===== src/rtl/similarity_argmax.sv =====
// ----------------------------------------------------------------------------
// similarity_argmax
//   Streams candidate (score, address) pairs from an associative-memory scan.
//   It tracks the best and second-best scores and returns the winning address,
//   the winning score, the margin over the runner-up and a no-match flag.
//
// Ports
//   clk_i, rst_ni     clock (rising edge), asynchronous active-low reset
//   start_i           opens a new search; in SEARCH it restarts the search
//   in_valid_i        candidate present (only accepted in SEARCH)
//   score_i, addr_i   candidate similarity score and AM row address
//   last_i            marks the final candidate of the search
//   threshold_i       minimum score for a match, compared live at result time
//   out_ready_i       consumer accepts the held result
//   busy_o            high while searching
//   result_valid_o    result held until out_ready_i
//   best_addr_o, best_score_o, margin_o, no_match_o   result fields
//   cand_count_o      accepted candidates in this search (saturating)
// ----------------------------------------------------------------------------
module similarity_argmax #(
   parameter  int N             = 2048,
   parameter  int AM_ADDR_WIDTH = 13,
   localparam int SCORE_W       = $clog2(N)
) (
   input  logic                     clk_i,
   input  logic                     rst_ni,
   input  logic                     start_i,
   input  logic                     in_valid_i,
   input  logic [SCORE_W-1:0]       score_i,
   input  logic [AM_ADDR_WIDTH-1:0] addr_i,
   input  logic                     last_i,
   input  logic [SCORE_W-1:0]       threshold_i,
   input  logic                     out_ready_i,
   output logic                     busy_o,
   output logic                     result_valid_o,
   output logic [AM_ADDR_WIDTH-1:0] best_addr_o,
   output logic [SCORE_W-1:0]       best_score_o,
   output logic [SCORE_W-1:0]       margin_o,
   output logic                     no_match_o,
   output logic [AM_ADDR_WIDTH:0]   cand_count_o
);

   typedef enum logic [1:0] {IDLE = 2'd0, SEARCH = 2'd1, DONE = 2'd2} state_e;

   localparam logic [AM_ADDR_WIDTH:0] CNT_ONE = {{AM_ADDR_WIDTH{1'b0}}, 1'b1};

   state_e                     state_q, state_d;
   logic [SCORE_W-1:0]         best_q, best_d;
   logic [SCORE_W-1:0]         second_q, second_d;
   logic [AM_ADDR_WIDTH-1:0]   addr_q, addr_d;
   logic [AM_ADDR_WIDTH:0]     cnt_q, cnt_d;
   logic                       busy_q, busy_d;
   logic                       valid_q, valid_d;

   always_comb begin
      state_d  = state_q;
      best_d   = best_q;
      second_d = second_q;
      addr_d   = addr_q;
      cnt_d    = cnt_q;

      case (state_q)
         IDLE: begin
            if (start_i) begin
               best_d   = '0;
               second_d = '0;
               addr_d   = '0;
               cnt_d    = '0;
               state_d  = SEARCH;
            end
         end
         SEARCH: begin
            if (start_i) begin
               // restart: a candidate in the same cycle belongs to no search
               best_d   = '0;
               second_d = '0;
               addr_d   = '0;
               cnt_d    = '0;
            end else if (in_valid_i) begin
               // count never wraps back to zero, so zero means "first candidate"
               if (cnt_q == '0) begin
                  best_d   = score_i;
                  addr_d   = addr_i;
                  second_d = '0;
               end else if (score_i > best_q) begin
                  second_d = best_q;
                  best_d   = score_i;
                  addr_d   = addr_i;
               end else if (score_i > second_q) begin
                  // equal-to-best lands here: earliest keeps the win, margin 0
                  second_d = score_i;
               end
               if (cnt_q != '1) cnt_d = cnt_q + CNT_ONE;
               if (last_i) state_d = DONE;
            end
         end
         DONE: begin
            if (out_ready_i) state_d = IDLE;
         end
         default: state_d = IDLE;
      endcase

      busy_d  = (state_d == SEARCH);
      valid_d = (state_d == DONE);
   end

   always_ff @(posedge clk_i or negedge rst_ni) begin
      if (!rst_ni) begin
         state_q  <= IDLE;
         best_q   <= '0;
         second_q <= '0;
         addr_q   <= '0;
         cnt_q    <= '0;
         busy_q   <= 1'b0;
         valid_q  <= 1'b0;
      end else begin
         state_q  <= state_d;
         best_q   <= best_d;
         second_q <= second_d;
         addr_q   <= addr_d;
         cnt_q    <= cnt_d;
         busy_q   <= busy_d;
         valid_q  <= valid_d;
      end
   end

   assign busy_o         = busy_q;
   assign result_valid_o = valid_q;
   assign best_addr_o    = addr_q;
   assign best_score_o   = best_q;
   assign margin_o       = best_q - second_q;  // second <= best always holds
   assign cand_count_o   = cnt_q;
   // gated so the flag reads 0 outside a held result (including after reset)
   assign no_match_o     = valid_q & (best_q < threshold_i);

endmodule


===== config.mk =====
export PLATFORM = ihp-sg13g2
export DESIGN_NAME = similarity_argmax
export DESIGN_NICKNAME = d
export VERILOG_FILES = /design/src/rtl/similarity_argmax.sv
export SDC_FILE = /design/constraint.sdc
export NUM_CORES = 1
export LEC_CHECK = 0
export ABC_AREA = 1
export BUFFER_PORTS_ARGS = -buffer_cell sg13g2_buf_2
export CORE_ASPECT_RATIO = 0.7
export CORE_MARGIN = 17
export CORE_UTILIZATION = 28
export CTS_CLUSTER_DIAMETER = 40
export DETAILED_ROUTE_END_ITERATION = 10
export GPL_ROUTABILITY_DRIVEN = 0
export GPL_TIMING_DRIVEN = 0
export SLEW_MARGIN = 20
export SYNTH_ARGS = -nofsm -noshare
export SYNTH_HDL_FRONTEND = slang
export SYNTH_SLANG_ARGS = --single-unit

===== constraint.sdc =====
create_clock -name clk_i -period 2.2 [get_ports clk_i]
set_clock_uncertainty 0.15 [all_clocks]
set_input_delay 0 -clock clk_i [delete_from_list [all_inputs] [get_ports clk_i]]
set_output_delay 0 -clock clk_i [all_outputs]
set_load 0.02 [all_outputs]

Word level (Yosys, flattened, before mapping):

Cells that the tools add are included.

* register bits after elaboration: 53
* input bits: 41
* output and inout bits: 52
* word-level logic and storage cells: 58

* $add $sub $neg: 2
* magnitude comparators: 3
* eq/ne operators: 10
* muxes and demuxes: 29
* bitwise gates (word level): 1
* reduce and logical (&&, ||, !) cells: 6

Operators by type and width (count)
* two-way mux 11 bit: 10
* two-way mux 13 bit: 5
* two-way mux 14 bit: 4
* case mux 11 bit (2 select lines): 2
* case mux 14 bit (2 select lines): 1
* case mux 13 bit (2 select lines): 1
* greater-than comparator 11 bit: 2
* adder 14 x 1 -> 14 bit, second input constant: 1
* logical NOT 14 bit: 1
* inequality test 14 bit, second input constant: 1
* AND reduction 4 bit: 3
* < comparator 11 bit: 1
* subtractor 11 bit: 1
* two-way mux 2 bit: 5
* inequality test 3 bit, second input constant: 2
* case mux 2 bit (3 select lines): 1
* inequality test 5 bit, second input constant: 1
* == test 2 x 1 -> 1 bit, second input constant: 2
* == test 2 bit, second input constant: 2
* inequality test 4 bit, second input constant: 1
* logical NOT 2 bit: 1
* inequality test 2 bit, second input constant: 1
* nonzero test 2 bit: 1
* AND 1 bit: 1

Logic depth before layout (Yosys ltp):

Gate-level depths: netlist of the first run.

* depth in word-level cells: 7
* depth in mapped cells: 22
* depth with buffers taken out: 19

Worst setup path before layout of the first run:

Ideal clock, no wire load.

* path type: reg2reg
* from: register cnt_q[0], in the netlist cand_count_o[0]
* to: register cnt_q[3], in the netlist cand_count_o[3]
* arrival: 1.394 ns
* data required time: 1.929 ns
* path slack: 0.535 ns
* cell stages (with the launch flop): 15
* clock period less this slack: 1.665 ns
* path through: dfrbpq_1 nand2_2 nor3_2 nand2_2 nor2_2 nand2_2 nor2_2 nand2_2 inv_4 nand4_1 nand2_2 inv_4 buf_8 a21oi_1 nor2b_1

* longest elaborated chain between the ends: 5

Ends and longest elaborated chain
* from (decl): RTL line 51 `logic [AM_ADDR_WIDTH:0] cnt_q, cnt_d;`
* from (signal assigned): RTL line 121 `cnt_q <= cnt_d;`
* adder 14 x 1 -> 14 bit: RTL line 93 `if (cnt_q != '1) cnt_d = cnt_q + CNT_ONE;`
* two-way mux 14 bit: RTL line 93
* two-way mux 14 bit: RTL line 79 `end else if (in_valid_i) begin`
* two-way mux 14 bit: RTL line 73 `if (start_i) begin`
* case mux 14 bit (2 select lines): RTL line 62 `case (state_q)`

Parallel ways exist; a longest one is shown, timed or not. The select of a mux whose other input is x is not followed.
A chain may end at the register's enable or synchronous reset.

Worst setup path in the final report of the first run:

* from: register cnt_q[0], in the netlist cand_count_o[0]
* to: register cnt_q[5], in the netlist cand_count_o[5]

The elaborated chain is that of the path after synthesis.

==> out/qor.yml, run 1 <==
synthesis:
  yosysSeqAreaShare: 0.3933
  ys_seq_elements: 51
  synthTopCellsByArea: "dfrbpq_1 (39%), nand2_1 (17%), o21ai_1 (6.0%)"
  yosysMostFrequentCell: "nand2_1"
  yosys_warnings: 1
  netlist.top_cell.by_area: "dfrbpq_1"
  synthCells: 503
  synth_nets: 544
  synth_common_cells: "nand2_1 (148), inv_1 (55), dfrbpq_1 (51), o21ai_1 (42), nand3_1 (31)"
  synthFlopType: "dfrbpq_1"
  synth_top_area_share: 0.3933
  netlist_area_um2: 6354
  syn_avg_cell_area_um2: 12.63
  ys_types: 29
setup_path:
  r2r_slack_ns: 0.20
  arrival_ns: 1.91
  r2r_end: "cand_count_o[5]$_DFFE_PN0P_"
  r2r_cells: 16
  path_max_fanout: 8
  worstSetupStartpointType: "flip-flop"
  rr_startpoint: "cand_count_o[0]$_DFFE_PN0P_"
  critical_path_class: "reg2reg"
  endpoint_kind: "flip-flop"
  crit_required_ns: 2.11
global_routing:
  grt_usage: 0.06721
  grt_pass1_vias: 4029
  grt_overflow_total: 0
  grt_pass1_wl_um: 26280
  antenna_found_initial: 0
  grt_max_degree: 9
drt:
  vias: 3747
  avgViaCountPerCell: 5.618
  metal2_length_um: 7855
  wl_um: 17000
  drtIter0Drc: 215
  dr_wl_metal3_um: 8859
  drc: 0
  drtPass1Iterations: 4
  ant_nets: 0
  drt-wirelength-per-cell_um: 25.49
  top_layer: "Metal4"
  dr_wl_metal4_um: 286
layout:
  final_util: 0.3748
  fillers: 1450
  final_nets: 705
  layout-drive-gt1-share: 0.2159
  area_growth_pct: 28.10
  stdcell_count: 667
  diodes: 0
timing:
  fin_crit_ns: 2.004
  max_freq_mhz: 499.1
  worst_pin_slew_ns: 0.2906
  setup_violations: 0
  rsz0062_at_grt: "false"
  hold_viol: 0
  fanout_violations: 0
  fin_crit_sh: 0.9108
  relSlewSlack: 0.8841
  drv_slew: 0
die:
  rows: 32
  nWellTaps: 0
  io_pins: 93
  die_x_um: 214.1
  die_h_um: 160.0
  start_util: 0.2926
  die-area_um2: 34260
  core_area_um2: 21710
clocking:
  clock-sinks: 51
  numCtsBuffers: 9
  clockBufferDepth: 2
  h-tree-depth: 3
  clk_latency_ns: 0.18
  cts_root_buffer: "buf_8"
  cts.clk_slew.worst_paths_ns: 0.03
  cts_tree: "done"
pwr:
  leakage_nw: 887.1
  power_density_nw_per_um2: 343.1
  total_power_mw: 2.793
  ir_drop_mv: 25.16
place:
  hpwl_um: 13570
  dp.cells: 621
  numPortBuffers: 92
worst_hold_path:
  min_path_type: "in2async"
job:
  cap_violations: 0
run_status:
  status: "finished, final reports clean"
worst max-delay path, cell delays in order (launching register included):
cell and delay (ns):
dfrbpq_1 0.22, nand2_2 0.10, nor3_2 0.13, nand2_2 0.10, nor2_2 0.11, nand2_2 0.08
nor2_2 0.09, nand2_2 0.08, inv_4 0.04, nand4_1 0.14, nand2_2 0.08, buf_2 0.15
inv_4 0.05, buf_8 0.07, buf_2 0.11, a21oi_1 0.09, and2_1 0.10
through the flow:
stage / setup TNS [ns] / setup WS [ns] / area (um2) / hold WS, ns
2_1_floorplan: 0 / 0.5353 / 6354 / -0.05299
3_3_place_gp: 0 / 0.3893 / 7189 / 0.02536
6_report: 0 / 0.1963 / 8139 / 0.02148
4_1_cts: 0 / 0.08056 / 8098 / 0.01987
5_1_grt: 0 / 0.002450 / 8139 / 0.02384
3_5_place_dp: -0.2693 / -0.04696 / 7377 / 0.02907
report_power, final:
group / total, mW / switching (mW) / internal [mW]
sequential: 1.40 / 0.0381 / 1.36
clock: 0.553 / 0.244 / 0.308
combinational: 0.843 / 0.509 / 0.334
metal layers:
| metal | track usage | vias to the layer above |
|---|---|---|
| Metal5 | 0 | - |
| Metal2 | 0.1413 | 1686 |
| Metal3 | 0.1281 | 63 |
| Metal1 | - | 1998 |
| Metal4 | 0 | 0 |
how the worst max path moves through the flow:
| stage | from | to | slack, ns |
|---|---|---|---|
| after global routing | best_score_o[5]$_DFFE_PN0P_ | best_addr_o[7]$_DFFE_PN0P_ | 0.002 |
| after global placement | state_q[1]$_DFF_PN0_ | best_addr_o[7]$_DFFE_PN0P_ | 0.39 |
| after detailed placement | state_q[1]$_DFF_PN0_ | best_addr_o[7]$_DFFE_PN0P_ | -0.05 |
| after floorplan | cand_count_o[0]$_DFFE_PN0P_ | cand_count_o[3]$_DFFE_PN0P_ | 0.54 |
| after CTS | best_score_o[1]$_DFFE_PN0P_ | best_addr_o[7]$_DFFE_PN0P_ | 0.08 |
| final | cand_count_o[0]$_DFFE_PN0P_ | cand_count_o[5]$_DFFE_PN0P_ | 0.20 |
placed cells by master, fill, tap and decap left out, drive strengths merged:
cell and count:
buf 157, and2 2, nand3 31, xor2 6
o21ai 42, nor4 5, nor3 7, and3 2
nor2b 15, a21oi 18, dlygate4sd3 29, nand2b 5
nand3b 3, nand4 8, nand2 156, xnor2 10
a21o 2, nor2 25, dfrbpq 51, a22oi 27
inv 66
registers in the layout, indices dropped and copies added (netlist names):
| name | cells |
|---|---|
| best_score_o | 11 |
| best_addr_o | 13 |
| state_q | 1 |
| cand_count_o | 14 |
| busy_o | 1 |
| second_q | 11 |
timing repair:
action	CTS	global route
setup buffers	0	3
pin swaps	0	2
endpoints found under the setup margin	8	22
hold endpoints to repair	35	0
hold buffers	29	0
gates resized for setup	2	7
final cells by class:
type                    count  area [um2]  share of cell area
multi-input cells         364        3211              0.3946
flip-flops and latches     51        2500              0.3072
repair buffers            150        1531              0.1881
inverters                  61       362.9             0.04458
plain buffers              27       293.9             0.03611
clock buffers               9       212.3             0.02608
clock inverters             5       27.22            0.003344
cell families after synthesis:
logic type	count (synthesis)	share of synthesized area
simple gates	259	0.3321
compound gates	89	0.1358
buf+inv	88	0.1022
flops	51	0.3933
xor+xnor	16	0.03656
Power figures use the tool's default switching activity.
==> run 2: changes to the inputs <==
--- a/config.mk
+++ b/config.mk
@@ -10,6 +10,7 @@
 export CORE_ASPECT_RATIO = 0.7
 export CORE_MARGIN = 17
 export CORE_UTILIZATION = 28
+export CTS_BUF_LIST = sg13g2_buf_16
 export CTS_CLUSTER_DIAMETER = 40
 export DETAILED_ROUTE_END_ITERATION = 10
 export GPL_ROUTABILITY_DRIVEN = 0
==> run 2 against run 1 <==
  * Register-to-register slack about the same
  * Routed wire length fell by 0.28%
  * Global-route usage hardly changed
  * Non-clock buffer count unchanged
  * Count of clock-buffer cells in the layout stayed put
  * Final area up 2.4%
  * Clock power is 62% higher
  * Core utilization up 0.91 points
  * First-iteration DRC count shrank 9.8%
  * Critical endpoint is now best_addr_o[6]$_DFFE_PN0P_
==> out/qor.yml, run 2 (same netlist as run 1, synthesis figures left out) <==
global_routing:
  antenna_found_initial: 0
  grt_max_degree: 9
  grt_overflow_total: 0
  grt_pass1_wl_um: 26270
  grt_usage: 0.06730
  grt_pass1_vias: 4016
setup_path:
  startpoint: "score_i[0]"
  r2r_cells: 23
  endpoint: "best_addr_o[6]$_DFFE_PN0P_"
  slowest_stage: "dlygate4sd3_1"
  path_cells: "dlygate4sd3_1, buf_2, inv_1, nand2_1, nand3_1, nand2_1, nand2_1, nand2_1, nand2_1, nand2_1, nand2_1, nand2_1, nand2_1, nand2_1, nand2_1, nand2_1, nand2_1, buf_2, buf_4, buf_4, buf_4, buf_2, o21ai_1"
  r2r_slack_ns: 0.19
  r2r_end: "best_addr_o[6]$_DFFE_PN0P_"
  path_max_fanout: 8
  crit_required_ns: 2.09
  rr_startpoint: "best_score_o[2]$_DFFE_PN0P_"
  max_stage_delay_ns: 0.37
  worstSetupStartpointType: "input pin"
  arrival_ns: 1.90
  cpMostUsedCell: "nand2_1"
  endpoint_kind: "flip-flop"
  critical_path_class: "in2reg"
place:
  dp.cells: 621
  placed_area_um2: 7377
  numPortBuffers: 92
  pre_cts_slack_ns: -0.04696
  hpwl_um: 13570
worst_hold_path:
  min_path_type: "in2async"
drt:
  dr_wl_metal3_um: 8808
  dr_wl_metal4_um: 180
  drc: 0
  vias: 3743
  avgViaCountPerCell: 5.612
  wl_um: 16950
  drtPass1Iterations: 4
  ant_nets: 0
  drtIter0Drc: 194
  metal2_length_um: 7903
  drt-wirelength-per-cell_um: 25.42
layout:
  fillers: 1434
  mostFrequentLayoutCells: "nand2_1 (148), buf_2 (107), inv_1 (59), dfrbpq_1 (50), o21ai_1 (42)"
  area_growth_pct: 31.21
  final_util: 0.3839
  stdcell_count: 667
  final_area_um2: 8337
  diodes: 0
  layout-drive-gt1-share: 0.2174
  final_common_cell: "nand2_1"
  final_nets: 705
  largest_reg_flops: 14
timing:
  relSlewSlack: 0.8853
  whs_ns: 0.03563
  fin_crit_ns: 2.007
  rsz0062_at_grt: "false"
  drv_slew: 0
  fin_crit_sh: 0.9122
  hold_viol: 0
  setup_ws_ns: 0.1932
  fanout_violations: 0
  setup_violations: 0
  max_freq_mhz: 498.3
  tns_ns: 0
  worst_pin_slew_ns: 0.2877
clocking:
  clk_latency_ns: 0.17
  cts_root_buffer: "buf_16"
  cts.clk_slew.worst_paths_ns: 0.03
  clockBufferDepth: 2
  h-tree-depth: 3
  clock-sinks: 51
  numCtsBuffers: 9
  cts_tree: "done"
die:
  io_pins: 93
  die-area_um2: 34260
  die_x_um: 214.1
  core_area_um2: 21710
  start_util: 0.2926
  rows: 32
  die_h_um: 160.0
  nWellTaps: 0
run_status:
  status: "finished, final reports clean"
pwr:
  total_power_mw: 3.136
  ir_drop_mv: 47.07
  leakage_nw: 880.7
  power_density_nw_per_um2: 376.1
job:
  cap_violations: 0
[run 2: changes by cell type in the layout (fill, tap and decap cells not counted)]
cell / delta
buf_16: +9
buf_1: -1
buf_2: +1
buf_8: -9
[run 2: how the worst min path moves through the flow]
stage	cells past startpoint	startpoint	endpoint
floorplan	0	rst_ni	best_addr_o[0]$_DFFE_PN0P_
global placement	3	addr_i[9]	best_addr_o[9]$_DFFE_PN0P_
detailed placement	3	addr_i[6]	best_addr_o[6]$_DFFE_PN0P_
CTS	2	rst_ni	second_q[2]$_DFFE_PN0P_
global route	2	rst_ni	second_q[3]$_DFFE_PN0P_
finish	2	rst_ni	second_q[3]$_DFFE_PN0P_
[run 2: metal layers]
| metal | share of wire | vias to the layer above | track usage |
|---|---|---|---|
| Metal1 | - | 1998 | - |
| Metal2 | 0.47 | 1699 | 0.1395 |
| Metal3 | 0.52 | 44 | 0.1289 |
| Metal4 | 0.011 | 2 | 0 |
| Metal5 | 0.0037 | - | 0.0009254 |
[run 2: cell type report]
class	instances	area, um2	share of cell area
Buffer	27	293.9	0.03526
Multi-Input combinational cell	364	3211	0.3852
Inverter	61	362.9	0.04353
Timing Repair Buffer	150	1533	0.1839
Clock inverter	5	27.22	0.003264
Sequential cell	51	2500	0.2999
Clock buffer	9	408.2	0.04897
[run 2: what timing repair did]
item | 4_1_cts | 5_1_grt
pin swaps | 0 | 2
gates resized for setup | 2 | 8
endpoints found under the setup margin | 8 | 23
hold buffers | 29 | 0
endpoints found under the hold margin | 35 | 0
setup buffers | 0 | 3
[run 2: where the power goes]
group          internal (mW)  switching, mW
clock network          0.601          0.292
logic                  0.335          0.507
registers               1.36         0.0379
total                   2.30          0.837
[run 2: worst max-delay path: cells and delay by family]
family | cells | cell delay, ns
buf+inv | 8 | 1.14
simple gates | 14 | 0.69
compound gates | 1 | 0.08
==> run 3: changes to the inputs <==
--- a/config.mk
+++ b/config.mk
@@ -6,13 +6,13 @@
 export NUM_CORES = 1
 export LEC_CHECK = 0
 export ABC_AREA = 1
-export BUFFER_PORTS_ARGS = -buffer_cell sg13g2_buf_2
 export CORE_ASPECT_RATIO = 0.7
 export CORE_MARGIN = 17
 export CORE_UTILIZATION = 28
 export CTS_BUF_LIST = sg13g2_buf_16
 export CTS_CLUSTER_DIAMETER = 40
 export DETAILED_ROUTE_END_ITERATION = 10
+export DONT_BUFFER_PORTS = 1
 export GPL_ROUTABILITY_DRIVEN = 0
 export GPL_TIMING_DRIVEN = 0
 export SLEW_MARGIN = 20
==> run 3 against run 2 <==
  * Count of clock-buffer cells in the layout stayed put
  * Worst setup slack got worse by 0.035 ns
  * Total power is 3.1% lower
  * Critical path depth decreased by 8
  * Final area down 8.5%
  * Global-route usage is 0.10 points lower
  * Cell count fell by 13%
  * Register-to-register slack worse by 0.04 ns
  * Sequential share of layout area rose by 3.0 points
  * Critical endpoint is now best_addr_o[9]$_DFFE_PN0P_
  * Highest routed layer unchanged
==> out/qor.yml, run 3 (same netlist as run 1, synthesis figures left out) <==
run_status:
  status: "finished, final reports clean"
setup_path:
  slowest_stage: "dfrbpq_1"
  crit_required_ns: 2.09
  r2r_cells: 15
  r2r_slack_ns: 0.16
  rr_startpoint: "best_score_o[4]$_DFFE_PN0P_"
  cp_num_cells: 15
  endpoint: "best_addr_o[9]$_DFFE_PN0P_"
  endpoint_kind: "flip-flop"
  worstSetupStartpointType: "flip-flop"
  path_max_fanout: 8
  max_stage_delay_ns: 0.24
  r2r_end: "best_addr_o[9]$_DFFE_PN0P_"
  arrival_ns: 1.93
  cpMostUsedCell: "buf_4"
  critical_path_class: "reg2reg"
  crit_buf_inv: 7
  path_cells: "buf_4, inv_1, a22oi_1, nand2_1, nor3_1, nand4_1, nand2_1, nand2_1, nand2_1, buf_2, buf_4, buf_4, buf_4, buf_4, o21ai_1"
  critPathTopFamily: "buffers and inverters"
  startpoint: "best_score_o[4]$_DFFE_PN0P_"
timing:
  setup_ws_ns: 0.1580
  fin_crit_sh: 0.9282
  fanout_violations: 0
  tns_ns: 0
  whs_ns: 0.01849
  hold_viol: 0
  max_freq_mhz: 489.7
  setup_violations: 0
  relSlewSlack: 0.8822
  drv_slew: 0
  worst_pin_slew_ns: 0.2954
  fin_crit_ns: 2.042
global_routing:
  grt_overflow_total: 0
  grt_pass1_vias: 3561
  grt_usage: 0.06625
  antenna_found_initial: 0
  grt_max_degree: 52
  grt_pass1_wl_um: 25550
layout:
  largest_reg_flops: 14
  ff_latch_area_um2: 2515
  final_nets: 619
  area_growth_pct: 20.05
  final_common_cell: "nand2_1"
  stdcell_count: 581
  final_util: 0.3513
  diodes: 0
  final_area_um2: 7628
  layout-drive-gt1-share: 0.1136
  fillers: 1419
  mostFrequentLayoutCells: "nand2_1 (147), inv_1 (59), o21ai_1 (42), dfrbpq_1 (42), buf_1 (35)"
  multiInputGateArea_um2: 3222
drt:
  drtPass1Iterations: 4
  drt-wirelength-per-cell_um: 30.33
  wl_um: 17620
  vias: 3707
  metal2_length_um: 8129
  dr_wl_metal3_um: 8825
  dr_wl_metal4_um: 641
  avgViaCountPerCell: 6.380
  drc: 0
  drtIter0Drc: 204
  ant_nets: 0
clocking:
  numCtsBuffers: 9
  clock-sinks: 51
  cts_tree: "done"
  cts.clk_slew.worst_paths_ns: 0.03
  cts_root_buffer: "buf_16"
  clockBufferDepth: 2
  h-tree-depth: 3
  clk_latency_ns: 0.16
die:
  nWellTaps: 0
  io_pins: 93
  die_x_um: 214.1
  rows: 32
  die_h_um: 160.0
  start_util: 0.2926
  die-area_um2: 34260
  core_area_um2: 21710
pwr:
  total_power_mw: 3.039
  ir_drop_mv: 7.322
  power_density_nw_per_um2: 398.4
  leakage_nw: 924.1
place:
  hpwl_um: 13070
  pre_cts_slack_ns: -0.1179
  dp.cells: 521
  numPortBuffers: 0
  placed_area_um2: 6485
worst_hold_path:
  min_path_type: "in2reg"
job:
  cap_violations: 0
run 3: tightest hold or removal path: stages:
cell	delay, ns
a21oi_1	0.10
inv_2	0.08
nand2_1	0.05
a22oi_1	0.06
run 3: repair_timing:
item                                   in CTS  in global routing
setup buffers                               0                  8
pin swaps                                   0                  6
gates resized for setup                     6                 24
endpoints found under the hold margin      92                  0
hold buffers                               30                  0
gates cloned                                0                  0
setup endpoints to repair                  15                 35
run 3: how the worst min path moves through the flow:
stage / cells after the start / slack (ns) / from / endpoint
finish: 4 / 0.02 / in_valid_i / cand_count_o[12]$_DFFE_PN0P_
global placement: 2 / -0.04 / addr_i[6] / best_addr_o[6]$_DFFE_PN0P_
detailed placement: 2 / -0.03 / score_i[3] / best_score_o[3]$_DFFE_PN0P_
global route: 4 / 0.06 / in_valid_i / cand_count_o[12]$_DFFE_PN0P_
floorplan: 0 / -0.05 / rst_ni / best_addr_o[0]$_DFFE_PN0P_
CTS: 4 / 0.0008 / in_valid_i / cand_count_o[12]$_DFFE_PN0P_
run 3: per-layer routing:
| layer | GRT usage | share of wire | up-vias |
|---|---|---|---|
| Metal4 | 0 | 0.036 | 2 |
| Metal3 | 0.1198 | 0.50 | 122 |
| Metal1 | - | - | 1829 |
| Metal5 | 0 | 0.0013 | - |
| Metal2 | 0.1472 | 0.46 | 1754 |
run 3: layout make-up:
type / count / share of cell area
multi-input combinational: 364 / 0.4225
sequential: 51 / 0.3297
timing repair buffer: 64 / 0.1004
clock buffer: 9 / 0.05352
inverter: 61 / 0.04757
buffer: 27 / 0.04282
clock inverter: 5 / 0.003568
run 3: power breakdown:
| group | switching [mW] | internal [mW] |
|---|---|---|
| Sequential | 0.0900 | 1.37 |
| Combinational | 0.434 | 0.249 |
| Clock | 0.295 | 0.602 |
| Total | 0.820 | 2.22 |
